`config.mk`:
```
export PLATFORM = asap7
export DESIGN_NAME = attack_enable_ctrl_flat
export DESIGN_NICKNAME = d
export VERILOG_FILES = /design/src/rtl/attack_if.sv /design/src/rtl/attack_enable_ctrl.sv /design/src/flat_wrapper.sv
export SDC_FILE = /design/constraint.sdc
export NUM_CORES = 1
export LEC_CHECK = 0
export BUFFER_PORTS_ARGS = -buffer_cell BUFx2_ASAP7_75t_R
export CORE_MARGIN = 1
export CORE_UTILIZATION = 25
export CORNER = TC
export CTS_CLUSTER_DIAMETER = 8
export DETAILED_ROUTE_END_ITERATION = 7
export GPL_TIMING_DRIVEN = 1
export PLACE_DENSITY = 0.42
export SYNTH_ARGS = -nofsm -noshare
export SYNTH_HDL_FRONTEND = slang
export SYNTH_SLANG_ARGS = --single-unit
export TNS_END_PERCENT = 30
```
`constraint.sdc`:
```
# times in ps, capacitances in fF
create_clock -name clk -period 260 [get_ports clk]
set_input_delay 52 -clock clk [delete_from_list [all_inputs] [get_ports clk]]
set_output_delay 52 -clock clk [all_outputs]
set_load 0.5 [all_outputs]
```
`src/rtl/attack_if.sv`:
```
// Board-side signal bundle for attack_enable_ctrl: button, unit select, mode and reload in;
// gated enables, type strobes and status out.
interface attack_if #(
  parameter int N_UNITS   = 3,
  parameter int MAX_SHOTS = 5
);
  localparam int SHOT_W = $clog2(MAX_SHOTS + 1);

  logic               btn_n;
  logic [N_UNITS-1:0] unit_sel;
  logic [2:0]         mode;
  logic               reload;

  logic [N_UNITS-1:0] unit_en;
  logic [2:0]         atk_type;
  logic               busy;
  logic               err;
  logic               empty;
  logic [SHOT_W-1:0]  shots_left;

  modport master (
    output btn_n, unit_sel, mode, reload,
    input  unit_en, atk_type, busy, err, empty, shots_left
  );

  modport slave (
    input  btn_n, unit_sel, mode, reload,
    output unit_en, atk_type, busy, err, empty, shots_left
  );
endinterface

```
`src/rtl/attack_enable_ctrl.sv`:
```
// Sequential attack-enable controller: synchronised fire button, fixed-length fire pulse,
// cooldown window and a reloadable shot budget gating per-unit enables and type strobes.
//
// state | meaning
// IDLE  | waiting for a press; rejects bad sel/mode with a one-cycle err
// FIRE  | latched unit_en/atk_type driven for PULSE_LEN cycles
// COOL  | outputs low, busy high, presses discarded for COOLDOWN cycles
// LOCK  | shot budget exhausted, empty high until reload
module attack_enable_ctrl #(
  parameter int N_UNITS   = 3,
  parameter int PULSE_LEN = 4,
  parameter int COOLDOWN  = 8,
  parameter int MAX_SHOTS = 5
) (
  input  logic clk,
  input  logic rst,
  attack_if.slave bus
);
  localparam int SHOT_W  = $clog2(MAX_SHOTS + 1);
  localparam int CNT_MAX = (PULSE_LEN > COOLDOWN) ? PULSE_LEN : COOLDOWN;
  localparam int CNT_W   = (CNT_MAX > 1) ? $clog2(CNT_MAX) : 1;

  localparam logic [CNT_W-1:0]  FIRE_INIT  = CNT_W'(PULSE_LEN - 1);
  localparam logic [CNT_W-1:0]  COOL_INIT  = (COOLDOWN > 0) ? CNT_W'(COOLDOWN - 1) : '0;
  localparam logic [SHOT_W-1:0] SHOTS_FULL = SHOT_W'(MAX_SHOTS);
  localparam logic [SHOT_W-1:0] SHOTS_ONE  = SHOT_W'(1);

  typedef enum logic [1:0] {
    S_IDLE = 2'd0,
    S_FIRE = 2'd1,
    S_COOL = 2'd2,
    S_LOCK = 2'd3
  } state_t;

  state_t             state_q, state_d;
  logic               sync1_q, sync1_d;
  logic               sync2_q, sync2_d;
  logic               pressed_q, pressed_d;
  logic [CNT_W-1:0]   cnt_q, cnt_d;
  logic [SHOT_W-1:0]  shots_q, shots_d;
  logic [N_UNITS-1:0] sel_q, sel_d;
  logic [2:0]         type_q, type_d;
  logic               err_q, err_d;

  logic pressed;
  logic press;
  logic mode_e, mode_f, mode_g;
  logic mode_ok;
  logic [2:0] type_dec;
  logic accept;

  // Two-flop synchroniser on the raw button; edge detect keeps a held button to one shot.
  always_comb begin
    sync1_d   = bus.btn_n;
    sync2_d   = sync1_q;
    pressed   = ~sync2_q;
    pressed_d = pressed;
    press     = pressed & ~pressed_q;
  end

  always_comb begin
    mode_e   = bus.mode[2];
    mode_f   = bus.mode[1];
    mode_g   = bus.mode[0];
    mode_ok  = (~mode_e & (mode_f | mode_g)) | (mode_e & ~mode_f);
    type_dec = {mode_e & ~mode_f,
                ~mode_e & mode_f,
                mode_g & (~mode_e | ~mode_f)};
  end

  always_comb begin
    state_d = state_q;
    cnt_d   = cnt_q;
    shots_d = shots_q;
    sel_d   = sel_q;
    type_d  = type_q;
    err_d   = 1'b0;
    accept  = 1'b0;

    case (state_q)
      S_IDLE: begin
        if (press) begin
          if ((|bus.unit_sel) && mode_ok) begin
            accept  = 1'b1;
            sel_d   = bus.unit_sel;
            type_d  = type_dec;
            shots_d = shots_q - SHOTS_ONE;
            cnt_d   = FIRE_INIT;
            state_d = S_FIRE;
          end else begin
            err_d = 1'b1;
          end
        end
      end

      S_FIRE: begin
        if (cnt_q == '0) begin
          if (COOLDOWN > 0) begin
            cnt_d   = COOL_INIT;
            state_d = S_COOL;
          end else begin
            state_d = (shots_q == '0) ? S_LOCK : S_IDLE;
          end
        end else begin
          cnt_d = cnt_q - CNT_W'(1);
        end
      end

      S_COOL: begin
        if (cnt_q == '0) begin
          state_d = (shots_q == '0) ? S_LOCK : S_IDLE;
        end else begin
          cnt_d = cnt_q - CNT_W'(1);
        end
      end

      S_LOCK: begin
        if (bus.reload) begin
          state_d = S_IDLE;
        end
      end

      default: begin
        state_d = S_IDLE;
      end
    endcase

    // A reload in the same cycle as an accepted shot still charges that shot.
    if (bus.reload) begin
      shots_d = accept ? (SHOTS_FULL - SHOTS_ONE) : SHOTS_FULL;
    end
  end

  always_ff @(posedge clk) begin
    if (rst) begin
      state_q   <= S_IDLE;
      sync1_q   <= 1'b1;
      sync2_q   <= 1'b1;
      pressed_q <= 1'b0;
      cnt_q     <= '0;
      shots_q   <= SHOTS_FULL;
      sel_q     <= '0;
      type_q    <= '0;
      err_q     <= 1'b0;
    end else begin
      state_q   <= state_d;
      sync1_q   <= sync1_d;
      sync2_q   <= sync2_d;
      pressed_q <= pressed_d;
      cnt_q     <= cnt_d;
      shots_q   <= shots_d;
      sel_q     <= sel_d;
      type_q    <= type_d;
      err_q     <= err_d;
    end
  end

  always_comb begin
    bus.unit_en    = (state_q == S_FIRE) ? sel_q : '0;
    bus.atk_type   = (state_q == S_FIRE) ? type_q : 3'b000;
    bus.busy       = (state_q == S_FIRE) || (state_q == S_COOL);
    bus.empty      = (state_q == S_LOCK);
    bus.err        = err_q;
    bus.shots_left = shots_q;
  end
endmodule

```
`src/flat_wrapper.sv`:
```
// flat-port wrapper written by rule: the top's interface ports become plain ports
module attack_enable_ctrl_flat 
#(
  parameter int N_UNITS   = 3,
  parameter int PULSE_LEN = 4,
  parameter int COOLDOWN  = 8,
  parameter int MAX_SHOTS = 5
)
  (clk, rst, bus_btn_n, bus_unit_sel, bus_mode, bus_reload, bus_unit_en, bus_atk_type, bus_busy, bus_err, bus_empty, bus_shots_left);
  attack_if #(.N_UNITS(N_UNITS), .MAX_SHOTS(MAX_SHOTS)) bus_i ();
  input  logic clk;
  input  logic rst;
  input wire logic [$bits(bus_i.btn_n)-1:0] bus_btn_n;
  input wire logic [$bits(bus_i.unit_sel)-1:0] bus_unit_sel;
  input wire logic [$bits(bus_i.mode)-1:0] bus_mode;
  input wire logic [$bits(bus_i.reload)-1:0] bus_reload;
  output wire logic [$bits(bus_i.unit_en)-1:0] bus_unit_en;
  output wire logic [$bits(bus_i.atk_type)-1:0] bus_atk_type;
  output wire logic [$bits(bus_i.busy)-1:0] bus_busy;
  output wire logic [$bits(bus_i.err)-1:0] bus_err;
  output wire logic [$bits(bus_i.empty)-1:0] bus_empty;
  output wire logic [$bits(bus_i.shots_left)-1:0] bus_shots_left;
  assign bus_i.btn_n = bus_btn_n;
  assign bus_i.unit_sel = bus_unit_sel;
  assign bus_i.mode = bus_mode;
  assign bus_i.reload = bus_reload;
  assign bus_unit_en = bus_i.unit_en;
  assign bus_atk_type = bus_i.atk_type;
  assign bus_busy = bus_i.busy;
  assign bus_err = bus_i.err;
  assign bus_empty = bus_i.empty;
  assign bus_shots_left = bus_i.shots_left;
  attack_enable_ctrl #(.N_UNITS(N_UNITS), .PULSE_LEN(PULSE_LEN), .COOLDOWN(COOLDOWN), .MAX_SHOTS(MAX_SHOTS)) u_core (.clk(clk), .rst(rst), .bus(bus_i));
endmodule
```
After elaboration in Yosys (flattened, before gate mapping)
Cells that the tools add are included.

Add/subtract/negate cells: 2. Eq/ne operators: 9. Multiplexer cells: 23. Bitwise operators: 14. Reduce and logical (&&, ||, !) cells: 15.

Operators by type and width (number): $mux W3 (10); $mux W2 (6); $pmux W3 S3 (1); $ne A2 B1 Y1 const B (4); $pmux W2 S4 (1); $logic_not A3 Y1 (2); $not A1 Y1 (6); $reduce_and A3 Y1 (2); $reduce_bool A2 Y1 (3); $reduce_or A3 Y1 (2); $sub A3 B1 Y3 const B (2); $and A1 B1 Y1 (5); $mux W1 (5); $reduce_and A5 Y1 (1); $eq A2 B2 Y1 const B (2); $ne A2 B2 Y1 const B (2); $reduce_and A4 Y1 (1); $or A1 B1 Y1 (3); $reduce_bool A3 Y1 (1); $eq A2 B1 Y1 const B (1); $logic_not A2 Y1 (1); $logic_and A1 B1 Y1 (1); $logic_or A1 B1 Y1 (1).

Register bits after elaboration: 18. Input bits: 10. Word-level logic and storage cells: 72.

Depth between registers and ports, before layout
Gate-level depths: netlist of the first run.

Depth in word-level cells: 9. Mapped depth: 6. Gate-level depth less buffers: 4.

Worst setup path before layout of the first run
OpenSTA, ideal clock, no wires.

Path kind: flip-flop to flip-flop. From: reg u_core.state_q[0]. To: reg u_core.type_q[1]. Arrival time: 205.0 ps. Data required time: 239.5 ps. Setup slack: 34.5 ps. Cell stages (with the launch flop): 7. Path buffers: 2. Period minus slack after synthesis: 225.5 ps. Path through: DFFHQNx1 > BUFx6f > AND4x2 > NAND3x1 > BUFx6f > OR4x1 > NAND2x1.

Word-level cells in the longest chain between the ends: 2.

Ends and longest elaborated chain: start: declaration (line attack_enable_ctrl.sv:35) `state_t state_q, state_d;`; start signal: assignment (line attack_enable_ctrl.sv:146) `state_q <= state_d;`; $logic_not A2 Y1 (line attack_enable_ctrl.sv:80) `case (state_q)`; $reduce_and A3 Y1 (no source line); end signal: assignment (line attack_enable_ctrl.sv:153) `type_q <= type_d;`; end: declaration (line attack_enable_ctrl.sv:42) `logic [2:0] type_q, type_d;`.

Every way passes these cells. A chain may end at the register's enable or synchronous reset.

Final worst setup path of the first run
From: reg u_core.state_q[0]. To: out bus_busy.

Word-level cells in the longest chain between the ends: 2.

Ends and longest elaborated chain: $eq A2 B1 Y1 or $eq A2 B2 Y1 (tied branches) (line attack_enable_ctrl.sv:161) `bus.busy = (state_q == S_FIRE) || (state_q == S_COOL);`; $logic_or A1 B1 Y1 (*) (line attack_enable_ctrl.sv:161); end: declaration (line flat_wrapper.sv:19) `output wire logic [$bits(bus_i.busy)-1:0] bus_busy;`.

Mark *: on every way between the ends. The rest lies on a longest branch, timed or not.

==> results of run 1 <==
[layout by cell type, fill, tap and decap left out, types with 2 or more instances in the layout]
master	synthesis	routed
AND2x2	3	3
AND3x1	6	6
AND4x1	3	3
AO21x1	4	4
AO31x2	2	2
BUFx2	1	22
BUFx3	1	13
DFFHQNx1	18	18
INVx1	11	9
INVx2	0	2
NAND2x1	9	8
NOR2x1	10	10
OA211x2	6	6
OA21x2	6	6
OAI21x1	2	2
OR2x2	2	2
OR3x1	5	5
OR4x1	3	3
XNOR2x2	2	2
[critical path, stage by stage, from the launching register on]
cell and delay, ps:
DFFHQNx1 67, BUFx3 26, XNOR2x2 38, INVx2 10
BUFx2 18
[layer usage]
layer / vias up / wire length [um] / GRT usage, %
M4: 16 / 19 / 1.584
M5: 0 / 12 / 1.850
M6: 0 / 0 / 0
M3: 41 / 135 / 7.960
M7: - / 0 / 0
M2: 550 / 111 / 7.987
M1: 422 / - / -
[path summary, 6_finish.rpt]
kind                                                     start                            to  slack, ps  cells after the start
worst min register to register       u_core.sync1_q$_SDFF_PP1_     u_core.sync2_q$_SDFF_PP1_         45                      1
worst min-delay path                                 bus_btn_n     u_core.sync1_q$_SDFF_PP1_         23                      2
worst max register to register  u_core.state_q[1]$_SDFFE_PP0P_  u_core.sel_q[1]$_SDFFE_PP0P_         25                      6
worst max-delay path            u_core.state_q[0]$_SDFFE_PP0P_                      bus_busy          2                      4
[report_power, final]
part | leakage (nW) | switching (mW) | internal, mW
clock network | 0.341 | 0.0276 | 0.0189
registers | 3.96 | 0.00248 | 0.0848
logic | 12.6 | 0.0120 | 0.0134
total | 16.9 | 0.0421 | 0.117
[metrics by stage]
step	hold WS, ps	instance area, um^2	total power [mW]	TNS (ps)	setup WS (ps)
2_1_floorplan	45.68	13.73	0.1092	0	34.47
3_3_place_gp	46.37	16.77	0.1150	0	25.49
3_5_place_dp	46.69	16.77	0.1151	0	24.36
4_1_cts	21.23	17.60	0.1603	0	1.724
5_1_grt	18.81	17.80	0.1644	-27.01	-4.904
6_report	22.88	17.80	0.1592	0	2.424
[registers in the layout, indices dropped and copies added, names as in the netlist]
signal                 count
u_core.bus.err             1
u_core.sel_q               3
u_core.state_q             2
u_core.bus.shots_left      3
u_core.sync1_q             1
u_core.sync2_q             1
u_core.type_q              3
u_core.cnt_q               3
u_core.pressed_q           1
[timing repair]
item	4_1_cts	5_1_grt
setup endpoints to repair	7	7
resized for setup	4	2
hold buffers	0	0
pin swaps	2	1
setup buffers	4	2
[cell type report]
type                            instances  area (um^2)
Timing Repair Buffer                   33        2.668
Clock buffer                            4       0.3353
Multi-Input combinational cell         70        7.465
Fill cell                             289        35.74
Sequential cell                        18        5.249
Tap cell                               54        1.575
Inverter                               11       0.5103
[synth_stat cells, types with 3 or more instances]
cell	number	area [um^2]
OA21x2	6	0.6124
AND4x1	3	0.3062
NOR2x1	10	0.8748
OR4x1	3	0.3062
NAND2x1	9	0.7873
DFFHQNx1	18	5.249
INVx1	11	0.4811
AND2x2	3	0.2624
AO21x1	4	0.3499
OR3x1	5	0.4374
AND3x1	6	0.5249
OA211x2	6	0.6998
BUFx6f	3	0.4374
[kinds of logic after synthesis]
group	synth area share (%)
buffers and inverters	7.856
and+or+nand+nor	30.25
DFF	38.22
xor gates and xnor gates	3.503
AOI/OAI and AO/OA	20.17
==> impl_metrics.json, run 1 <==
{
  "outcome": "finished, final reports clean",
  "groute.usage.overall_pct": 3.981,
  "p_per_area_mw_per_mm2": 8945,
  "wirelength_um": 278,
  "yosysSeqAreaShare_pct": 38.22,
  "max_freq_mhz": 3882,
  "crit_type": "reg2out",
  "rsz0062_at_grt": "true",
  "async_flop_share_pct": 0,
  "skew_ps": 3.745,
  "finalHoldViolCount": 0,
  "viasPerCell": 5.416,
  "firstDrtPassIters": 3,
  "syn_area_um2": 13.73,
  "yosys_warnings": 1,
  "clk_path_buf_depth": 2,
  "final-max-slew-violation-count": 0,
  "grt-ovfl-total": 0,
  "final_layout_size_suffix_gt1_share_pct": 47.79,
  "syn-instance-count": 104,
  "grt_max_degree": 12,
  "ioPinCount": 22,
  "timing.final.crit_share_pct": 99.07,
  "ant_nets": 0,
  "worstPathMaxFanout": 3,
  "drtIter0Drc": 9,
  "grt_pass1_wl_um": 444,
  "fin_crit_ps": 257.6,
  "worstMarginPinSlew_ps": 71.17,
  "vias": 1029,
  "synth_seq_cells": 18,
  "cts_sinks": 18,
  "ys.flop_type": "DFFHQNx1",
  "fin_util_pct": 33.25,
  "h-tree-depth": 1,
  "dp_cells": 180,
  "core_region_area_um2": 53.54,
  "clk_pin_slew_ps": 35,
  "clk_latency_ps": 47,
  "n_antenna_cell": 0,
  "maxSlewHeadroom_pct": 77.76,
  "dp_hpwl_um": 208.6,
  "cts_tree": "built",
  "critPathArrivalTime_ps": 206,
  "worst_setup_path_end_kind": "output port",
  "placementRows": 27,
  "cp_data_required_time_ps": 208,
  "wl_per_cell_um": 1.463,
  "globalplace.congestion": 0.5099,
  "avgSynthCellArea_um2": 0.1321,
  "dieHeight_um": 9.411,
  "hp-class": "in2reg",
  "area_growth_pct": 29.62,
  "grt_pass1_vias": 1035,
  "port_buffers": 21,
  "die_w_um": 9.411,
  "p_leak_nw": 16.86,
  "setup.worst_path.start_class": "flip-flop",
  "irDropWorstVdd_mv": 1.665,
  "layout.nets": 147,
  "synth_cell_types": 26,
  "setup_viol": 0,
  "cts-root-buf": "BUFx2",
  "drc_errors": 0,
  "start_util_pct": 25.65,
  "synth_nets": 114,
  "die_area_um2": 88.57,
  "cts_made_buffers": 3,
  "finalNonFillerCells": 190,
  "cap_violations": 0
}
Power figures use the tool's default switching activity.
==> run 2: changes to the inputs <==
- RECOVER_POWER: default -> 50
==> run 2 against run 1 <==
Compared with the run above: cell area decreased by 1.1%; core utilization fell by 0.35 points; clock-buffer cell count unchanged; critical path depth is the same; critical path type unchanged; routed wire length unchanged; setup slack better by 1.0 ps; die area unchanged; clock skew down 0.38 ps; combinational power shrank 3%; clock power about the same; largest power group unchanged.
==> impl_metrics.json, run 2 (synthesis results as in run 1) <==
{
  "start_util_pct": 25.65,
  "p_per_area_mw_per_mm2": 9003,
  "irDropWorstVdd_mv": 1.653,
  "cts_sinks": 18,
  "die_w_um": 9.411,
  "worst_setup_path_end_kind": "output port",
  "power_mw": 0.1586,
  "placementRows": 27,
  "fin_util_pct": 32.90,
  "critPathArrivalTime_ps": 205,
  "cts_tree": "built",
  "clk_pin_slew_ps": 34,
  "finalNonFillerCells": 190,
  "viasPerCell": 5.437,
  "grtUsagem2_pct": 7.987,
  "layout.nets": 147,
  "globalplace.congestion": 0.5099,
  "cts_made_buffers": 3,
  "clk_path_buf_depth": 2,
  "timing.final.crit_share_pct": 98.68,
  "holdBufCountCts": 0,
  "final_cell_mix": "BUFx2 (26), DFFHQNx1 (18), NOR2x1 (10)",
  "grtUsagem3_pct": 7.960,
  "setup_viol": 0,
  "cp_data_required_time_ps": 208,
  "core_region_area_um2": 53.54,
  "finalHoldViolCount": 0,
  "outcome": "finished, final reports clean",
  "n_antenna_cell": 0,
  "worstPathMaxFanout": 3,
  "final_layout_size_suffix_gt1_share_pct": 46.32,
  "grt_pass1_vias": 1035,
  "fin_crit_ps": 256.6,
  "worstMarginPinSlew_ps": 70.13,
  "drc_errors": 0,
  "h-tree-depth": 1,
  "skew_ps": 3.362,
  "port_buffers": 21,
  "ioPinCount": 22,
  "max_freq_mhz": 3898,
  "p_leak_nw": 16.46,
  "cap_violations": 0,
  "setup_ws_ps": 3.440,
  "m4_usage_pct": 1.584,
  "grt_max_degree": 12,
  "firstDrtPassIters": 3,
  "die_area_um2": 88.57,
  "grt_busiest_layer": "M2",
  "dieHeight_um": 9.411,
  "layout_commonest_cell": "BUFx2",
  "grt-ovfl-total": 0,
  "pre_cts_slack_ps": 24.36,
  "wl_per_cell_um": 1.463,
  "rsz0062_at_grt": "true",
  "holdWs_ps": 22.86,
  "hp-class": "in2reg",
  "vias": 1033,
  "setup_tns_ps": 0,
  "area_growth_pct": 28.24,
  "groute.usage.overall_pct": 3.981,
  "wirelength_um": 278,
  "grt_pass1_wl_um": 444,
  "dp_cells": 180,
  "design_area_um2": 17.61,
  "ant_nets": 0,
  "final-max-slew-violation-count": 0,
  "dp_hpwl_um": 208.6,
  "place_area_um2": 16.77,
  "cts-root-buf": "BUFx2",
  "crit_type": "reg2out",
  "setup.worst_path.start_class": "flip-flop",
  "maxSlewHeadroom_pct": 78.09,
  "drtIter0Drc": 9,
  "clk_latency_ps": 46
}
run 2: path summary, 6_finish.rpt:
check                                                    start                               endpoint  slack (ps)  cells past startpoint
worst min register to register       u_core.sync1_q$_SDFF_PP1_              u_core.sync2_q$_SDFF_PP1_          46                      1
worst min-delay path                                 bus_btn_n              u_core.sync1_q$_SDFF_PP1_          23                      2
worst max-delay path            u_core.state_q[0]$_SDFFE_PP0P_                               bus_busy           3                      4
worst max register to register  u_core.state_q[1]$_SDFFE_PP0P_  u_core.bus.shots_left[1]$_SDFFE_PP0P_          13                      5
run 2: final cells by class:
class | count | area (um^2)
repair buffers | 33 | 2.610
multi-input cells | 70 | 7.334
clock buffers | 4 | 0.3353
flip-flops and latches | 18 | 5.249
fillers | 293 | 35.93
inverters | 11 | 0.5103
well taps | 54 | 1.575
run 2: per-layer routing:
metal	vias up	routed length, um
M7	-	0
M1	422	-
M6	0	0
M3	44	132
M2	550	112
M5	0	13
M4	17	19
run 2: what timing repair did:
| action | 4_1_cts | 5_1_grt |
|---|---|---|
| pin swaps | 2 | 1 |
| hold endpoints to repair | 0 | 0 |
| resized for setup | 4 | 2 |
| setup endpoints to repair | 7 | 7 |
| setup buffers | 4 | 2 |
run 2: power breakdown:
part           internal [mW]  total, mW  leakage [nW]  switching, mW
sequential            0.0848     0.0873          3.96        0.00248
combinational         0.0129     0.0247          12.2         0.0119
clock                 0.0189     0.0465         0.341         0.0276
run 2: critical path: stages, from the launching register on:
cell      delay [ps]
DFFHQNx1          67
BUFx3             25
XNOR2x2           37
INVx2             10
BUFx2             18
==> run 3: changes to the inputs <==
- CORE_MARGIN: 1 -> default
- CTS_BUF_LIST: default -> BUFx8_ASAP7_75t_R
==> run 3 against run 2 <==
Compared with the run above: non-clock buffer count shrank 2; global-route usage shrank 0.098 points; sequential power grew 1%; register-to-register slack gained 18 ps; largest power group unchanged; via count shrank 2.0%; largest cell class unchanged; routed wire length shrank 2.5%.
==> impl_metrics.json, run 3 (synthesis results as in run 1) <==
{
  "swShare_pct": 21.98,
  "dp_hpwl_um": 208.6,
  "internal_power_mw": 0.1508,
  "timing.final.crit_share_pct": 97.98,
  "worstPathMaxFanout": 5,
  "m4_usage_pct": 1.584,
  "wl_per_cell_um": 1.441,
  "setup_tns_ps": 0,
  "setup_viol": 0,
  "layout.nets": 145,
  "grt_busiest_layer": "M2",
  "layout_commonest_cell": "BUFx2",
  "finalHoldViolCount": 0,
  "worst_setup_path_end_kind": "output port",
  "worstMarginPinSlew_ps": 70.27,
  "groute.usage.overall_pct": 3.883,
  "power_frac_clock_pct": 41.6,
  "clk_path_buf_depth": 2,
  "power_mw": 0.1934,
  "maxSlewHeadroom_pct": 78.04,
  "worstPathCellList": "BUFx3 -> XNOR2x2 -> INVx2 -> BUFx3",
  "globalplace.congestion": 0.5099,
  "outcome": "finished, final reports clean",
  "p_leak_nw": 16.74,
  "cp_common_cell": "BUFx3",
  "grt_pass1_vias": 1002,
  "area_growth_pct": 29.73,
  "max_freq_mhz": 3925,
  "cap_violations": 0,
  "ant_nets": 0,
  "grt-ovfl-total": 0,
  "irDropWorstVdd_mv": 2.161,
  "cp_data_required_time_ps": 208,
  "num-fill-cells": 287,
  "critPathArrivalTime_ps": 203,
  "hp-class": "in2reg",
  "crit_type": "reg2out",
  "rr_worst_depth": 4,
  "dieHeight_um": 9.411,
  "switchingPower_mw": 0.04250,
  "comb_power_share_pct": 12.7,
  "core_region_area_um2": 53.54,
  "p_per_area_mw_per_mm2": 10850,
  "die_w_um": 9.411,
  "worstHoldPathCells": 2,
  "cts-root-buf": "BUFx8",
  "fin_crit_ps": 254.8,
  "cts_made_buffers": 3,
  "grt_max_degree": 12,
  "placementRows": 27,
  "skew_ps": 1.370,
  "setup.worst_path.start_class": "flip-flop",
  "final_layout_size_suffix_gt1_share_pct": 45.52,
  "final-max-slew-violation-count": 0,
  "clk_latency_ps": 44,
  "drc_errors": 0,
  "port_buffers": 21,
  "cts_sinks": 18,
  "firstDrtPassIters": 3,
  "p_seq_share_pct": 45.7,
  "grtUsagem3_pct": 7.601,
  "die_area_um2": 88.57,
  "drtIter0Drc": 11,
  "slowest_delay_ps": 62,
  "grtUsagem2_pct": 7.779,
  "wirelength_um": 271,
  "cts_tree": "built",
  "h-tree-depth": 1,
  "grt_pass1_wl_um": 429,
  "vias": 1012,
  "holdBufCountCts": 0,
  "start_util_pct": 25.65,
  "n_antenna_cell": 0,
  "clk_pin_slew_ps": 15,
  "ioPinCount": 22,
  "rsz0062_at_grt": "false",
  "final_cell_mix": "BUFx2 (22), DFFHQNx1 (18), NOR2x1 (10)",
  "viasPerCell": 5.383,
  "cp_slowest_cell": "DFFHQNx1"
}
-- run 3: cell types whose count changed in the layout (fill, tap and decap cells not counted), sizes merged --
cell	change
BUF	-2
-- run 3: critical path, delay by kind of cell (launching register included) --
kind      cells  cell delay, ps
xor+xnor      1              40
flops         1              62
buf+inv       3              55
-- run 3: layout make-up --
type | count | area (um^2) | area share (%)
clock buffer | 4 | 0.6998 | 3.928
inverter | 11 | 0.5103 | 2.864
multi-input combinational | 70 | 7.334 | 41.16
sequential | 18 | 5.249 | 29.46
tap | 54 | 1.575 | 8.838
timing repair buffer | 31 | 2.449 | 13.75
-- run 3: power groups by stage --
stage | clock network, mW | logic [mW] | registers [mW]
final | 0.0804 | 0.0246 | 0.0884
after global routing | 0.0846 | 0.0259 | 0.0885
after CTS | 0.0818 | 0.0246 | 0.0884
after detailed placement | 0 | 0.0242 | 0.0909
after global placement | 0 | 0.0241 | 0.0909
after floorplan | 0 | 0.0187 | 0.0906
-- run 3: routing by layer --
layer	wire length, um	part of all wire, %
M7	0	0
M6	0	0
M4	17	6.3
M5	14	5.2
M3	127	47
M2	113	42
-- run 3: final timing paths --
path | slack (ps) | start | to
hold reg to reg | 47 | u_core.sync1_q$_SDFF_PP1_ | u_core.sync2_q$_SDFF_PP1_
hold / removal | 30 | bus_btn_n | u_core.sync1_q$_SDFF_PP1_
setup / recovery | 5 | u_core.state_q[0]$_SDFFE_PP0P_ | bus_busy
setup reg to reg | 31 | u_core.state_q[0]$_SDFFE_PP0P_ | u_core.bus.shots_left[1]$_SDFFE_PP0P_
-- run 3: stage by stage --
stage               util, %  std cells  instance area, um^2  hold slack (ps)  worst slack, ps
finish                33.28        188                17.82            29.84            5.243
global route          33.28        188                17.82            28.55           0.6837
global placement      31.32        180                16.77            46.37            25.49
CTS                   32.90        184                17.61            29.38           -2.042
detailed placement    31.32        180                16.77            46.69            24.36
floorplan                 -        104                13.73            45.68            34.47
-- run 3: what timing repair did --
action	CTS	global route
resized for setup	4	1
pin swaps	0	1
setup buffers	0	4
setup endpoints to repair	7	1
